--- src/rtl/elevator_pkg.sv ---
// elevator_pkg: motor command, door state and fault bit encodings shared by the
// shaft model and its controller.
package elevator_pkg;
   typedef enum logic [1:0] {
      AC_STOP  = 2'b00,
      AC_UP    = 2'b01,
      AC_DOWN  = 2'b10,
      AC_BRAKE = 2'b11
   } ac_e;
   localparam logic [1:0] DOOR_CLOSED_S  = 2'd0;
   localparam logic [1:0] DOOR_OPENING_S = 2'd1;
   localparam logic [1:0] DOOR_OPEN_S    = 2'd2;
   localparam logic [1:0] DOOR_CLOSING_S = 2'd3;
   localparam int FAULT_INTERLOCK = 0;
   localparam int FAULT_LIMIT     = 1;
   function automatic logic [3:0] floor_sensors(input logic [4:0] pos, input int tc);
      for (int k = 0; k < 4; k++) floor_sensors[k] = (int'(pos) == k * tc);
   endfunction
endpackage

--- src/rtl/elevator_door.sv ---
// elevator_door: door stroke FSM; the counter is the door position, 0 = shut,
// DOOR_CYCLES = fully open, so a reversal simply changes counting direction.
module elevator_door
   import elevator_pkg::*;
#(
   parameter int DOOR_CYCLES = 4
) (
   input  logic clk_i,
   input  logic rst_i,
   input  logic open_i,
   input  logic at_floor_i,
   input  logic motor_idle_i,
   output logic door_closed_o,
   output logic door_open_o,
   output logic interlock_o
);
   localparam int CW = $clog2(DOOR_CYCLES + 1);
   localparam logic [CW-1:0] FULL = CW'(DOOR_CYCLES);
   logic [1:0] state_q, state_d;
   logic [CW-1:0] cnt_q, cnt_d;
   always_comb begin
      state_d = state_q;
      cnt_d = cnt_q;
      interlock_o = 1'b0;
      if (state_q == DOOR_CLOSED_S) begin
         if (open_i && at_floor_i && motor_idle_i) begin
            cnt_d = CW'(1);
            state_d = (FULL == CW'(1)) ? DOOR_OPEN_S : DOOR_OPENING_S;
         end else begin
            interlock_o = open_i;
         end
      end else if (open_i) begin
         cnt_d = (cnt_q == FULL) ? FULL : cnt_q + CW'(1);
         state_d = (cnt_d == FULL) ? DOOR_OPEN_S : DOOR_OPENING_S;
      end else begin
         cnt_d = cnt_q - CW'(1);
         state_d = (cnt_d == '0) ? DOOR_CLOSED_S : DOOR_CLOSING_S;
      end
   end
   always_ff @(posedge clk_i) begin
      if (rst_i) begin
         state_q <= DOOR_CLOSED_S;
         cnt_q <= '0;
         door_closed_o <= 1'b1;
         door_open_o <= 1'b0;
      end else begin
         state_q <= state_d;
         cnt_q <= cnt_d;
         door_closed_o <= (state_d == DOOR_CLOSED_S);
         door_open_o <= (state_d == DOOR_OPEN_S);
      end
   end
endmodule

--- src/rtl/elevator_shaft.sv ---
// elevator_shaft: four-floor car/shaft model with fine position counter, floor
// sensors, door sub-FSM and sticky interlock/limit fault flags.
module elevator_shaft
   import elevator_pkg::*;
#(
   parameter int TRAVEL_CYCLES = 10,
   parameter int DOOR_CYCLES   = 4
) (
   input  logic       CLK,
   input  logic       RESET,
   input  logic [1:0] AC,
   input  logic       Open,
   output logic       S1,
   output logic       S2,
   output logic       S3,
   output logic       S4,
   output logic       DOOR_CLOSED,
   output logic       DOOR_OPEN,
   output logic [4:0] POS,
   output logic [1:0] FAULT
);
   localparam logic [4:0] TOP = 5'(3 * TRAVEL_CYCLES);
   logic [4:0] pos_q, pos_d;
   logic [3:0] s_q;
   logic [1:0] fault_q, fault_d;
   logic move_req, move_ok, door_int;
   assign move_req = (AC == AC_UP) || (AC == AC_DOWN);
   assign move_ok = move_req && DOOR_CLOSED && !Open;
   elevator_door #(.DOOR_CYCLES(DOOR_CYCLES)) u_door (
      .clk_i        (CLK),
      .rst_i        (RESET),
      .open_i       (Open),
      .at_floor_i   (|s_q),
      .motor_idle_i (!move_req),
      .door_closed_o(DOOR_CLOSED),
      .door_open_o  (DOOR_OPEN),
      .interlock_o  (door_int)
   );
   always_comb begin
      pos_d = pos_q;
      fault_d = fault_q;
      fault_d[FAULT_INTERLOCK] = fault_q[FAULT_INTERLOCK] | door_int | (move_req && !move_ok);
      if (move_ok) begin
         if ((AC == AC_UP && pos_q == TOP) || (AC == AC_DOWN && pos_q == '0))
            fault_d[FAULT_LIMIT] = 1'b1;
         else
            pos_d = (AC == AC_UP) ? pos_q + 5'd1 : pos_q - 5'd1;
      end
   end
   always_ff @(posedge CLK) begin
      if (RESET) begin
         pos_q <= '0;
         s_q <= 4'b0001;
         fault_q <= '0;
      end else begin
         pos_q <= pos_d;
         s_q <= floor_sensors(pos_d, TRAVEL_CYCLES);
         fault_q <= fault_d;
      end
   end
   assign POS = pos_q;
   assign {S4, S3, S2, S1} = s_q;
   assign FAULT = fault_q;
endmodule
--- config.mk ---
export PLATFORM = asap7
export DESIGN_NAME = elevator_shaft
export DESIGN_NICKNAME = d
export VERILOG_FILES = /design/src/rtl/elevator_pkg.sv /design/src/rtl/elevator_door.sv /design/src/rtl/elevator_shaft.sv
export SDC_FILE = /design/constraint.sdc
export NUM_CORES = 1
export LEC_CHECK = 0
export BUFFER_PORTS_ARGS = -buffer_cell BUFx3_ASAP7_75t_R
export CORE_MARGIN = 1.2
export CORE_UTILIZATION = 45
export CORNER = TC
export CTS_CLUSTER_SIZE = 30
export DETAILED_ROUTE_END_ITERATION = 8
export GPL_TIMING_DRIVEN = 0
export MAX_ROUTING_LAYER = M5
export PLACE_DENSITY = 0.67
export SETUP_SLACK_MARGIN = 40.0
export SKIP_CTS_REPAIR_TIMING = 1
export SYNTH_ARGS = -nofsm -noshare
export SYNTH_HDL_FRONTEND = slang
export SYNTH_SLANG_ARGS = --single-unit
--- constraint.sdc ---
# times in ps, capacitances in fF
create_clock -name CLK -period 756 [get_ports CLK]
set_clock_uncertainty 5 [all_clocks]
set_input_delay 113.4 -clock CLK [delete_from_list [all_inputs] [get_ports CLK]]
set_output_delay 113.4 -clock CLK [all_outputs]
set_load 5 [all_outputs]
--- asap7_excerpts/config.mk ---
# Excerpt of asap7/config.mk
# A value set with ?= is a default, which the design's own settings replace.
export DONT_USE_CELLS          = *x1p*_ASAP7* *xp*_ASAP7*
export DONT_USE_CELLS          += SDF* ICG*
export IO_PLACER_H             ?= M4
export IO_PLACER_V             ?= M5
export PLACE_DENSITY ?= 0.60
export MIN_ROUTING_LAYER       ?= M2
export MIN_CLK_ROUTING_LAYER   ?= M4
export MAX_ROUTING_LAYER       ?= M7
--- asap7_excerpts/tech.lef ---
# Excerpt of asap7/lef/asap7_tech_1x_201209.lef
LAYER M2
  TYPE ROUTING ;
  DIRECTION HORIZONTAL ;
  WIDTH 0.018 ;
  PITCH 0.045 0.036 ;
END M2
LAYER M3
  TYPE ROUTING ;
  DIRECTION VERTICAL ;
  PITCH 0.036 ;
  WIDTH 0.018 ;
END M3
LAYER M4
  TYPE ROUTING ;
  DIRECTION HORIZONTAL ;
  PITCH 0.048 ;
  WIDTH 0.024 ;
END M4
LAYER M5
  TYPE ROUTING ;
  DIRECTION VERTICAL ;
  PITCH 0.048 ;
  WIDTH 0.024 ;
END M5
LAYER M6
  TYPE ROUTING ;
  DIRECTION HORIZONTAL ;
  PITCH 0.064 ;
  WIDTH 0.032 ;
END M6
LAYER M7
  TYPE ROUTING ;
  DIRECTION VERTICAL ;
  PITCH 0.064 ;
  WIDTH 0.032 ;
  TYPE ROUTING ;
  DIRECTION VERTICAL ;
END M7
# Excerpt of asap7/lef/asap7sc7p5t_28_R_1x_220121a.lef
SITE asap7sc7p5t
  CLASS CORE ;
  SIZE 0.054 BY 0.270 ;
END asap7sc7p5t
--- asap7_excerpts/setRC.tcl ---
# Excerpt of asap7/setRC.tcl
# kohm/um and fF/um, for estimates until the routed wires are extracted.
set_layer_rc -layer M2 -resistance 4.62311E-02 -capacitance 1.84542E-01
set_layer_rc -layer M3 -resistance 3.63251E-02 -capacitance 1.53955E-01
set_layer_rc -layer M4 -resistance 2.03083E-02 -capacitance 1.89434E-01
set_layer_rc -layer M5 -resistance 1.93005E-02 -capacitance 1.71593E-01
set_layer_rc -layer M6 -resistance 1.18619E-02 -capacitance 1.76146E-01
set_layer_rc -layer M7 -resistance 1.25311E-02 -capacitance 1.47030E-01
set_wire_rc -signal -resistance 3.23151E-02 -capacitance 1.73323E-01
set_wire_rc -clock -resistance 5.13971E-02 -capacitance 1.44549E-01
--- asap7_excerpts/cells.lib ---
/* Parts of the Liberty data used for synthesis and timing (excerpt, values as in the source).
   Cells: for some kinds of gate, the type with the most instances after synthesis of the first run.
   It also covers part of the worst setup path after layout of the first run. Delay tables are given
   for some arcs of that path, cut to the rows and columns near its slews and loads. Where several
   tables fit an arc's edges, the slowest sets its delay; tables that set no delay on this path are
   left out. Units and nominal conditions, the same in each file, are given once. Everything else is
   left out. */
/* asap7/lib/NLDM/asap7sc7p5t_AO_RVT_TT_nldm_211120.lib.gz */
library (asap7sc7p5t_AO_RVT_TT_nldm_211120) {
  delay_model : table_lookup;
  capacitive_load_unit (1,ff);
  leakage_power_unit : "1pW";
  time_unit : "1ps";
  voltage_unit : "1V";
  nom_temperature : 25;
  nom_voltage : 0.7;
  operating_conditions (PVT_0P7V_25C) {
    process : 1;
    temperature : 25;
    voltage : 0.7;
  }
  lu_table_template (delay_template_7x7_x1) {
    variable_1 : input_net_transition;
    variable_2 : total_output_net_capacitance;
  }
  cell (AO21x1_ASAP7_75t_R) {
    area : 0.08748;
    pin (Y) {
      direction : output;
      function : "(A1 * A2) + (B)";
      timing () {
        related_pin : "B";
        timing_sense : positive_unate;
        timing_type : combinational;
        when : "(!A1 * A2)";
        cell_fall (delay_template_7x7_x1) {
          index_1 ("20, 40");
          index_2 ("0.72, 1.44");
          values ( \
            "24.6174, 27.6486", \
            "28.9417, 32.0751" \
          );
        }
      }
    }
    pin (A1) {
      direction : input;
      capacitance : 0.556025;
    }
    pin (A2) {
      direction : input;
      capacitance : 0.57002;
    }
    pin (B) {
      direction : input;
      capacitance : 0.570737;
    }
  }
}
/* asap7/lib/NLDM/asap7sc7p5t_INVBUF_RVT_TT_nldm_220122.lib.gz */
library (asap7sc7p5t_INVBUF_RVT_TT_nldm_211120) {
  lu_table_template (delay_template_7x7_x1) {
    variable_1 : input_net_transition;
    variable_2 : total_output_net_capacitance;
  }
  cell (INVx1_ASAP7_75t_R) {
    area : 0.04374;
    leakage_power () {
      value : 51.1588;
    }
    pin (Y) {
      direction : output;
      function : "!A";
      timing () {
        related_pin : "A";
        timing_sense : negative_unate;
        timing_type : combinational;
        cell_rise (delay_template_7x7_x1) {
          index_1 ("10, 20");
          index_2 ("2.88, 5.76");
          values ( \
            "17.3129, 28.738", \
            "21.1646, 32.4575" \
          );
        }
      }
    }
    pin (A) {
      direction : input;
      capacitance : 0.619928;
    }
  }
}
/* asap7/lib/NLDM/asap7sc7p5t_SEQ_RVT_TT_nldm_220123.lib */
library (asap7sc7p5t_SEQ_RVT_TT_nldm_220123) {
  cell (DFFHQNx1_ASAP7_75t_R) {
    area : 0.2916;
    leakage_power () {
      value : 229.737;
    }
    pin (QN) {
      direction : output;
      function : "IQN";
    }
    pin (CLK) {
      direction : input;
      capacitance : 0.474736;
    }
    pin (D) {
      direction : input;
      capacitance : 0.558822;
    }
    ff (IQN,IQNN) {
      clocked_on : "CLK";
      next_state : "!D";
    }
  }
}
/* asap7/lib/NLDM/asap7sc7p5t_SIMPLE_RVT_TT_nldm_211120.lib.gz */
library (asap7sc7p5t_SIMPLE_RVT_TT_nldm_211120) {
  lu_table_template (delay_template_7x7_x1) {
    variable_1 : input_net_transition;
    variable_2 : total_output_net_capacitance;
  }
  cell (AND3x1_ASAP7_75t_R) {
    area : 0.08748;
    leakage_power () {
      value : 100.76;
    }
    pin (Y) {
      direction : output;
      function : "(A * B * C)";
      timing () {
        related_pin : "B";
        timing_sense : positive_unate;
        timing_type : combinational;
        cell_rise (delay_template_7x7_x1) {
          index_1 ("10, 20, 40");
          index_2 ("0.72, 1.44, 2.88");
          values ( \
            "24.1001, 27.8392, 34.2918", \
            "26.3619, 30.0796, 36.5231", \
            "30.2558, 34.1009, 40.6426" \
          );
        }
      }
    }
    pin (A) {
      direction : input;
      capacitance : 0.589755;
    }
    pin (B) {
      direction : input;
      capacitance : 0.553015;
    }
    pin (C) {
      direction : input;
      capacitance : 0.55229;
    }
  }
  cell (FAx1_ASAP7_75t_R) {
    area : 0.20412;
    pin (CON) {
      direction : output;
      function : "(!A * !B) + (!A * !CI) + (!B * !CI)";
      timing () {
        related_pin : "CI";
        timing_sense : negative_unate;
        timing_type : combinational;
        when : "(!A * B)";
        cell_rise (delay_template_7x7_x1) {
          index_1 ("20, 40");
          index_2 ("0.72, 1.44, 2.88");
          values ( \
            "23.0903, 28.9828, 40.3977", \
            "29.4827, 35.5839, 47.0042" \
          );
        }
      }
    }
    pin (SN) {
      direction : output;
      function : "(A * B * !CI) + (A * !B * CI) + (!A * B * CI) + (!A * !B * !CI)";
    }
    pin (A) {
      direction : input;
      capacitance : 1.82696;
    }
    pin (B) {
      direction : input;
      capacitance : 1.99671;
    }
    pin (CI) {
      direction : input;
      capacitance : 1.49446;
    }
  }
  cell (NAND2x1_ASAP7_75t_R) {
    area : 0.08748;
    pin (Y) {
      direction : output;
      function : "(!A) + (!B)";
      timing () {
        related_pin : "B";
        timing_sense : negative_unate;
        timing_type : combinational;
        cell_fall (delay_template_7x7_x1) {
          index_1 ("20, 40");
          index_2 ("2.88, 5.76, 11.52");
          values ( \
            "17.7457, 25.9856, 42.3784", \
            "23.1671, 32.7547, 49.335" \
          );
        }
      }
    }
    pin (A) {
      direction : input;
      capacitance : 0.990183;
    }
    pin (B) {
      direction : input;
      capacitance : 0.990331;
    }
  }
  cell (OR3x1_ASAP7_75t_R) {
    area : 0.08748;
    pin (Y) {
      direction : output;
      function : "(A) + (B) + (C)";
      timing () {
        related_pin : "C";
        timing_sense : positive_unate;
        timing_type : combinational;
        cell_fall (delay_template_7x7_x1) {
          index_1 ("5, 10");
          index_2 ("0.72, 1.44, 2.88");
          values ( \
            "27.9606, 31.5357, 37.4773", \
            "29.074, 32.6708, 38.621" \
          );
        }
      }
    }
    pin (A) {
      direction : input;
      capacitance : 0.591509;
    }
    pin (B) {
      direction : input;
      capacitance : 0.553062;
    }
    pin (C) {
      direction : input;
      capacitance : 0.553348;
    }
  }
}
# == Use of the excerpt's cells after synthesis of the first run ==
# synth_cells_by_type
cell,n,area_um2
INVx1,22,0.962
DFFHQNx1,18,5.249
AND3x1,9,0.787
OR3x1,9,0.787
AO21x1,8,0.700
NAND2x1,5,0.437
FAx1,1,0.204
other types (24),57,6.751
total,129,15.878

# == Cell delays on the worst setup path of the routed design of the first run ==
# Extracted parasitics: loads include the wires, and delays are computed at the effective capacitance, not at the whole load.
# layout_path_start
path_type,in2reg
port_arrival_ps,113.4
# layout_arcs
cell,arc,edge_in_out,wire_delay_in_ps,in_slew_ps,load_fF,arc_delay_ps
BUFx3,A -> Y,fall -> fall,0.0,0.1,4.14,18.7
INVx1,A -> Y,fall -> rise,0.4,14.5,3.50,21.4
NAND2x1,B -> Y,rise -> fall,0.2,34.7,4.72,27.3
FAx1,CI -> CON,fall -> rise,0.5,38.2,1.83,38.1
INVx1,A -> Y,rise -> fall,0.1,54.1,2.46,25.2
AO21x1,B -> Y,fall -> fall,0.2,29.4,0.59,26.1
OR3x1,C -> Y,fall -> fall,0.0,9.3,0.88,29.6
AO21x1,A2 -> Y,fall -> fall,0.1,13.1,1.20,23.2
XNOR2x2,B -> Y,fall -> rise,0.2,13.3,1.85,31.6
AND3x1,B -> Y,rise -> rise,0.2,14.5,0.86,25.8
# layout_capture
t_arrival_ps,382.4
required_time_ps,784.5
slack_ps,402.0

==> results.yml, run 1 <==
sta:
  setup_viol: 0
  finalHoldViolations: 0
  setup_ws_ps: 402.0
  period_needed_ps: 354.0
  slew_headroom: 0.7735
  rsz0062_at_grt: "no"
  tns_ps: 0
  maxClockFrequency_mhz: 2825
  worst_pin_slew_ps: 72.49
  drv_slew: 0
  min_period_over_period: 0.4682
grt:
  grt_pass1_wl_um: 469
  grt_max_degree: 11
  grt_use_total: 0.06833
  grt_remaining_overflow: 0
  first_global_vias: 1057
setup_path:
  endpoint_kind: "flip-flop"
  crit_path_top_delay_cell: "FAx1"
  cp_cell_sequence: "BUFx3 -> INVx1 -> NAND2x1 -> FAx1 -> INVx1 -> AO21x1 -> OR3x1 -> AO21x1 -> XNOR2x2 -> AND3x1"
  worstSetupStartpointType: "input port"
  crit_fanout: 5
  required_ps: 784
  slowest_delay_ps: 38
  r2r_slack_ps: 427
  worstSetupPathType: "in2reg"
  cp.arrival_ps: 382
finish:
  finalInstanceArea_um2: 18.75
  antenna_cells: 0
  multiInputGateArea_um2: 8.923
  drive_gt1_frac: 0.3446
  seq_area_um2: 5.249
  nFillCells: 187
  syn_to_final_growth_pct: 18.09
  layout.nets: 155
clock_network:
  htree_levels: 1
  cts_tree: "built"
  numCtsBuffers: 3
  clk_path_buf_depth: 2
  numClockSinks: 18
  path_clk_slew_ps: 33
  clock_latency_ps: 46
  clock-root-buffer: "BUFx2"
logic_synthesis:
  ys_seq_elements: 18
  synth_top_area_share: 0.3306
  yosysSeqAreaShare: 0.3306
  yosys_warnings: 1
  synthArstFlopShare: 0
  ys_types: 31
  synth_common_cells: "INVx1 (22), DFFHQNx1 (18), AND3x1 (9), OR3x1 (9), AO21x1 (8)"
  synth_fp_nets: 135
  synth_ff_type: "DFFHQNx1"
  syn-cell-area_um2: 15.88
  syn_inst: 129
  yosysTopAreaCell: "DFFHQNx1"
  synthTopCellsByArea: "DFFHQNx1 (33%), INVx1 (6.1%), AND3x1 (5.0%)"
  synth.most_common_cell: "INVx1"
  syn_area_per_cell_um2: 0.1231
placement:
  pre_cts_ws_ps: 348.8
  place.gp.congestion: 0.4970
  port_buffers: 15
  hpwl_um: 217.5
  placed_area_um2: 18.41
route:
  ant_nets: 0
  drc: 0
  post_drt_wl_per_cell_um: 1.458
  routed_wl_um: 277
  drt_iter0_drc: 46
  drtPass1Iterations: 2
  vias_per_cell: 6.058
  vias: 1151
floorplanning:
  start_util: 0.4758
  ioPinCount: 18
  num_rows: 21
  core_area_um2: 33.37
  die_w_um: 8.340
  die-area_um2: 69.56
  dieHeight_um: 8.340
power_and_ir_drop:
  peakVddDrop_mv: 2.808
  power.density_mw_per_mm2: 5033
  cellLeakagePower_nw: 16.46
worst_hold_path:
  min_path_type: "reg2reg"
status:
  run_status: "finished, final reports clean"
run:
  cap_violations: 0
-- path summary, 6_finish.rpt --
kind         startpoint       end  cells past startpoint
min reg2reg    FAULT[1]  FAULT[1]                      2
max reg2reg      POS[0]    s_q[2]                      8
max               AC[1]    s_q[2]                     10
min            FAULT[1]  FAULT[1]                      2
-- where the power goes --
group | switching, mW | internal (mW) | leakage, nW
Combinational | 0.0214 | 0.0199 | 12.1
Sequential | 0.00344 | 0.0341 | 4.00
Clock | 0.00908 | 0.00651 | 0.341
-- critical path, delay by kind of cell --
family | cells | cell delay [ps]
adders and majority gates | 1 | 38
buffers and inverters | 3 | 65
xor gates and xnor gates | 1 | 32
and+or+nand+nor | 3 | 83
AOI/OAI and AO/OA | 2 | 49
-- cells in the final DEF (no fill, tap or decap) --
cell type   n
INVx1      22
DFFHQNx1   18
BUFx3      16
AND3x1      9
OR3x1       9
AO21x1      8
BUFx2       6
NOR2x1      6
NAND2x1     5
AND2x2      5
XNOR2x2     4
OA211x2     4
OA21x2      4
BUFx6f      3
AND5x1      3
OAI21x1     3
XOR2x2      3
NOR3x1      2
AND4x1      2
AO32x1      2
OR4x1       2
AND4x2      2
XNOR2x1     1
AND3x4      1
OR2x2       1
AOI211x1    1
AOI22x1     1
AO221x1     1
AO21x2      1
AOI21x1     1
FAx1        1
BUFx4f      1
-- layout make-up --
| class | instances | share of cell area |
|---|---|---|
| Timing Repair Buffer | 15 | 0.06998 |
| Buffer | 7 | 0.03966 |
| Multi-Input combinational cell | 82 | 0.4759 |
| Inverter | 22 | 0.05132 |
| Sequential cell | 18 | 0.2799 |
| Clock buffer | 4 | 0.01788 |
| Tap cell | 42 | 0.06532 |
-- metrics by stage --
| stage | hold slack [ps] | utilization | cells | power, mW |
|---|---|---|---|---|
| final | 60.81 | 0.5618 | 190 | 0.09438 |
| after global routing | 64.36 | 0.5618 | 190 | 0.09779 |
| after CTS | 61.63 | 0.5618 | 190 | 0.09485 |
| after detailed placement | 62.80 | 0.5518 | 186 | 0.08002 |
| after global placement | 61.32 | 0.5518 | 186 | 0.07964 |
| after floorplan | 59.76 | - | 129 | 0.07297 |
-- layer usage --
metal	vias up	global-route usage	wire [µm]
M1	472	-	-
M2	604	0.1337	126
M3	63	0.09049	118
M4	12	0.01800	24
M5	0	0.01493	7
M6	0	-	0
M7	-	-	0
-- flip-flops by register name (all words and copies together), names as in the netlist --
signal / count
FAULT: 2
POS: 5
s_q: 4
u_door.cnt_q: 3
u_door.door_closed_o: 1
u_door.door_open_o: 1
u_door.state_q: 2
-- cells by family (layout without fill, tap and decap cells) --
kind of cell,count (synthesis),after routing,synth area share
flip-flops,18,18,0.3306
XOR/XNOR,8,8,0.08173
adder cells (fa/ha/maj),1,1,0.01286
AO/OA/AOI/OAI,26,26,0.1791
buffers and inverters,29,48,0.1074
AND/OR/NAND/NOR,47,47,0.2883
No activity file was read; power rests on OpenSTA's default activity.
==> run 2, diff against run 1 <==
PLACE_DENSITY = 0.69   (was 0.67)
clock period = 290 ps   (was 756 ps; I/O delays follow)
==> run 2 against run 1 <==
The run now ends with negative setup slack unresolved. Routed wire length up 2.2%. Sequential power rose to 2.6 times the previous value. Setup slack worse by 410 ps. Global-route usage up 0.11 points. Utilization up 2.4 points. Total power rose to 2.6 times the previous value. Sequential cell count unchanged. Cell area up 4.4%. Clock-buffer cell count down 1. Die area unchanged. Clock power up 110%. Sequential share of layout area down 0.94 points. Highest routed layer unchanged.
==> results.yml, run 2 (synthesis gave the netlist of run 1 again) <==
sta:
  drv_slew: 0
  maxClockFrequency_mhz: 3322
  worst_pin_slew_ps: 75.09
  finalHoldViolations: 0
  slew_headroom: 0.7653
  setup_ws_ps: -11.04
  period_needed_ps: 301.0
  rsz0062_at_grt: "yes"
  min_period_over_period: 1.038
  setup_viol: 5
worst_hold_path:
  min_path_type: "in2reg"
  holdPathEnd: "POS[1]"
  min_from: "RESET"
  holdPathStages: 2
route:
  drtPass1Iterations: 2
  drc: 0
  post_drt_wl_per_cell_um: 1.451
  vias_per_cell: 6.108
  routed_wl_um: 283
  vias: 1191
  drt_iter0_drc: 25
  ant_nets: 0
finish:
  antenna_cells: 0
  seq_area_um2: 5.293
  nFillCells: 177
  multiInputGateArea_um2: 9.229
  syn_to_final_growth_pct: 23.23
  layout.nets: 161
  largest_register_ffs: 5
  mostFrequentLayoutCell: "BUFx3"
  drive_gt1_frac: 0.4183
  post-route-util: 0.5863
  final_cell_mix: "BUFx3 (22), INVx1 (19), DFFHQNx1 (15)"
  finalInstanceArea_um2: 19.57
  fin_cells: 195
power_and_ir_drop:
  p_comb_frac: 0.469
  peakVddDrop_mv: 7.369
  pwr-share-seq: 0.401
  internal_power_mw: 0.1570
  switching_share: 0.3612
  p_sw_mw: 0.08877
  power.share.clock: 0.130
  power.density_mw_per_mm2: 12560
  cellLeakagePower_nw: 17.76
setup_path:
  worstSetupStartpointType: "flip-flop"
  required_ps: 317
  ff2ff_path_depth: 8
  worstSetupPathType: "reg2reg"
  cp.arrival_ps: 328
  endpoint_kind: "flip-flop"
  r2r-start: "POS[1]"
  crit_fanout: 6
  reg2reg_to: "s_q[1]"
  r2r_slack_ps: -11
floorplanning:
  core_area_um2: 33.37
  die-area_um2: 69.56
  ioPinCount: 18
  dieHeight_um: 8.340
  num_rows: 21
  die_w_um: 8.340
  start_util: 0.4758
grt:
  first_global_vias: 1091
  grt_pass1_wl_um: 475
  grt_use_total: 0.06940
  grt_remaining_overflow: 0
  grt_max_degree: 11
clock_network:
  htree_levels: 1
  numClockSinks: 18
  clk_path_buf_depth: 2
  numCtsBuffers: 3
  clock_latency_ps: 44
  cts_tree: "built"
  path_clk_slew_ps: 29
  clock-root-buffer: "BUFx2"
placement:
  place.gp.congestion: 0.5075
  post-place-cells: 186
  hpwl_um: 222.1
  port_buffers: 15
  placed_area_um2: 18.78
status:
  run_status: "finished, violations left"
  violations: "negative setup slack"
run:
  cap_violations: 0
[run 2: cell count changes in the layout (fill, tap and decap cells not counted), moves of 2 or more]
cell | before | now
DFFHQNx2 | 0 | 3
INVx1 | 22 | 19
INVx2 | 0 | 2
BUFx3 | 16 | 22
DFFHQNx1 | 18 | 15
[run 2: how the worst max path moves through the flow]
stage	startpoint	endpoint	slack, ps	cells past startpoint
floorplan	POS[1]	s_q[3]	-18	8
global placement	AC[1]	s_q[3]	-42	10
detailed placement	AC[1]	s_q[1]	-48	10
CTS	POS[0]	s_q[3]	-20	8
global route	POS[1]	s_q[3]	-18	8
finish	POS[1]	s_q[1]	-11	8
[run 2: final cells by class]
| class | count | share of cell area |
|---|---|---|
| multi-input combinational | 82 | 0.4717 |
| sequential | 18 | 0.2705 |
| timing repair buffer | 21 | 0.09389 |
| tap | 42 | 0.06259 |
| inverter | 22 | 0.05216 |
| buffer | 7 | 0.03800 |
| clock buffer | 3 | 0.01118 |
[run 2: per-stage QoR]
stage	setup slack, ps	setup TNS [ps]	power (mW)	hold WS [ps]
6_report	-11.04	-36.04	0.2457	3.633
5_1_grt	-18.42	-78.74	0.2555	2.447
4_1_cts	-20.28	-87.46	0.2410	5.022
3_5_place_dp	-48.39	-225.8	0.2113	58.17
3_3_place_gp	-42.32	-197.7	0.2101	58.22
2_1_floorplan	-17.79	-72.30	0.1928	34.19
[run 2: routing by layer]
metal  wire length (µm)  track usage
M4                   20      0.01740
M7                    0            -
M6                    0            -
M2                  123       0.1308
M3                  131      0.09788
M5                    7      0.01369
[run 2: power groups by stage]
stage          combinational (mW)  sequential [mW]  clock, mW
2_1_floorplan              0.0924            0.100          0
3_3_place_gp                0.109            0.101          0
3_5_place_dp                0.110            0.102          0
4_1_cts                     0.110           0.0983     0.0327
5_1_grt                     0.121           0.0994     0.0355
6_report                    0.115           0.0986     0.0320
[run 2: worst max-delay path, cell delays in order, from the launching register on]
cell and delay [ps]:
DFFHQNx2 79, INVx2 21, FAx1 26, INVx1 25, AND4x2 37, AO21x1 16, AND4x2 33, OR3x1 20
AND3x1 26
==> run 3, diff against run 2 <==
--- a/config.mk
+++ b/config.mk
@@ -7,5 +7,5 @@
 export LEC_CHECK = 0
 export BUFFER_PORTS_ARGS = -buffer_cell BUFx3_ASAP7_75t_R
-export CORE_MARGIN = 1.2
+export CORE_MARGIN = 1.5
 export CORE_UTILIZATION = 45
 export CORNER = TC
==> constraint.sdc (replaced) <==
# times in ps, capacitances in fF
create_clock -name CLK -period 290 [get_ports CLK]
set_clock_uncertainty 5 [all_clocks]
set_input_delay 58 -clock CLK [delete_from_list [all_inputs] [get_ports CLK]]
set_output_delay 58 -clock CLK [all_outputs]
set_load 5 [all_outputs]
==> run 3 against run 2 <==
The flow still finishes with violations (negative setup slack). Clock-buffer cell count unchanged. Sequential power is essentially flat. Register-to-register slack better by 4 ps. Sequential share of layout area decreased by 0.44 points. Setup slack better by 4.0 ps. Non-clock buffer count fell by 1. Utilization up 0.96 points. Combinational power barely moved. Worst hold slack gained 15 ps. Critical path type unchanged. Largest power group unchanged.
==> results.yml, run 3 (synthesis gave the netlist of run 1 again) <==
status:
  run_status: "finished, violations left"
  violations: "negative setup slack"
grt:
  grt_pass1_wl_um: 448
  grt_remaining_overflow: 0
  first_global_vias: 1027
  grt_max_degree: 11
  grt_use_total: 0.05678
power_and_ir_drop:
  power.total_mw: 0.2482
  cellLeakagePower_nw: 18.04
  power.density_mw_per_mm2: 12480
  peakVddDrop_mv: 6.752
finish:
  fin_cells: 194
  drive_gt1_frac: 0.4342
  syn_to_final_growth_pct: 25.25
  layout.nets: 160
  multiInputGateArea_um2: 9.521
  largest_register_ffs: 5
  final_cell_mix: "INVx1 (19), BUFx3 (19), DFFHQNx1 (15)"
  antenna_cells: 0
  nFillCells: 176
  seq_area_um2: 5.293
  post-route-util: 0.5959
floorplanning:
  core_area_um2: 33.37
  num_rows: 21
  dieHeight_um: 8.940
  start_util: 0.4758
  die_w_um: 8.940
  ioPinCount: 18
  die-area_um2: 79.92
route:
  routed_wl_um: 287
  drt_iter0_drc: 11
  post_drt_wl_per_cell_um: 1.479
  vias: 1163
  drtPass1Iterations: 2
  ant_nets: 0
  drc: 0
  vias_per_cell: 5.995
setup_path:
  endpoint_kind: "flip-flop"
  r2r_slack_ps: -7
  required_ps: 320
  cp_common_cell: "AND4x2"
  ff2ff_path_depth: 8
  cp.arrival_ps: 327
  crit_fanout: 5
  crit_path_top_delay_cell: "DFFHQNx2"
  reg2reg_to: "s_q[1]"
  worstSetupStartpointType: "flip-flop"
  cp_cell_sequence: "INVx2 -> FAx1 -> INVx1 -> AND4x2 -> AO21x1 -> AND4x2 -> OR3x1 -> AND3x1"
  crit_start: "POS[1]"
  worstSetupPathType: "reg2reg"
  r2r-start: "POS[1]"
  slowest_delay_ps: 77
worst_hold_path:
  holdPathStages: 2
  holdPathEnd: "POS[1]"
  min_path_type: "in2reg"
  min_from: "RESET"
placement:
  place.gp.congestion: 0.5224
  post-place-cells: 186
  hpwl_um: 228.6
  port_buffers: 15
  pre_cts_ws_ps: -54.46
sta:
  slew_headroom: 0.7719
  drv_slew: 0
  period_needed_ps: 297.0
  finalHoldWorstSlack_ps: 18.61
  rsz0062_at_grt: "yes"
  setup_ws_ps: -7.038
  finalHoldViolations: 0
  worst_pin_slew_ps: 73.00
  min_period_over_period: 1.024
  maxClockFrequency_mhz: 3367
  setup_viol: 5
clock_network:
  numClockSinks: 18
  numCtsBuffers: 3
  cts_tree: "built"
  path_clk_slew_ps: 29
  clk_path_buf_depth: 2
  clock-root-buffer: "BUFx2"
  clock_latency_ps: 44
  htree_levels: 1
run:
  cap_violations: 0
[run 3: stage by stage]
step | cell area [µm²] | setup TNS (ps)
final | 19.89 | -22.68
after detailed placement | 18.84 | -263.3
after CTS | 19.06 | -109.7
after floorplan | 16.30 | -70.80
after global placement | 18.84 | -227.8
after global routing | 19.89 | -61.61
[run 3: layer usage]
layer | GRT usage | wire length [µm]
M2 | 0.1025 | 126
M3 | 0.08353 | 135
M4 | 0.01613 | 21
M5 | 0.009626 | 4
M6 | - | 0
M7 | - | 0
[run 3: worst max path at each step]
stage	end	slack, ps	cells after the start
after floorplan	s_q[3]	-18	8
after global placement	s_q[3]	-49	10
after detailed placement	s_q[3]	-54	10
after CTS	s_q[3]	-25	8
after global routing	s_q[1]	-15	8
final	s_q[1]	-7	8
[run 3: final cells by class]
cell class / count / area share
flip-flops and latches: 18 / 0.2661
multi-input cells: 82 / 0.4787
clock buffers: 3 / 0.01100
inverters: 22 / 0.05132
plain buffers: 7 / 0.03739
well taps: 42 / 0.06158
repair buffers: 20 / 0.09384
[run 3: worst max-delay path: cells and delay by family (launching register included)]
family                     cells  cell delay [ps]
AOI/OAI and AO/OA              1               16
adders and majority gates      1               28
buffers and inverters          2               46
DFF                            1               77
and+or+nand+nor                4              116
[run 3: where the power goes]
part,internal [mW],switching (mW),total (mW)
registers,0.0893,0.00903,0.0984
logic,0.0575,0.0604,0.118
clock network,0.0108,0.0210,0.0318
total,0.158,0.0905,0.248
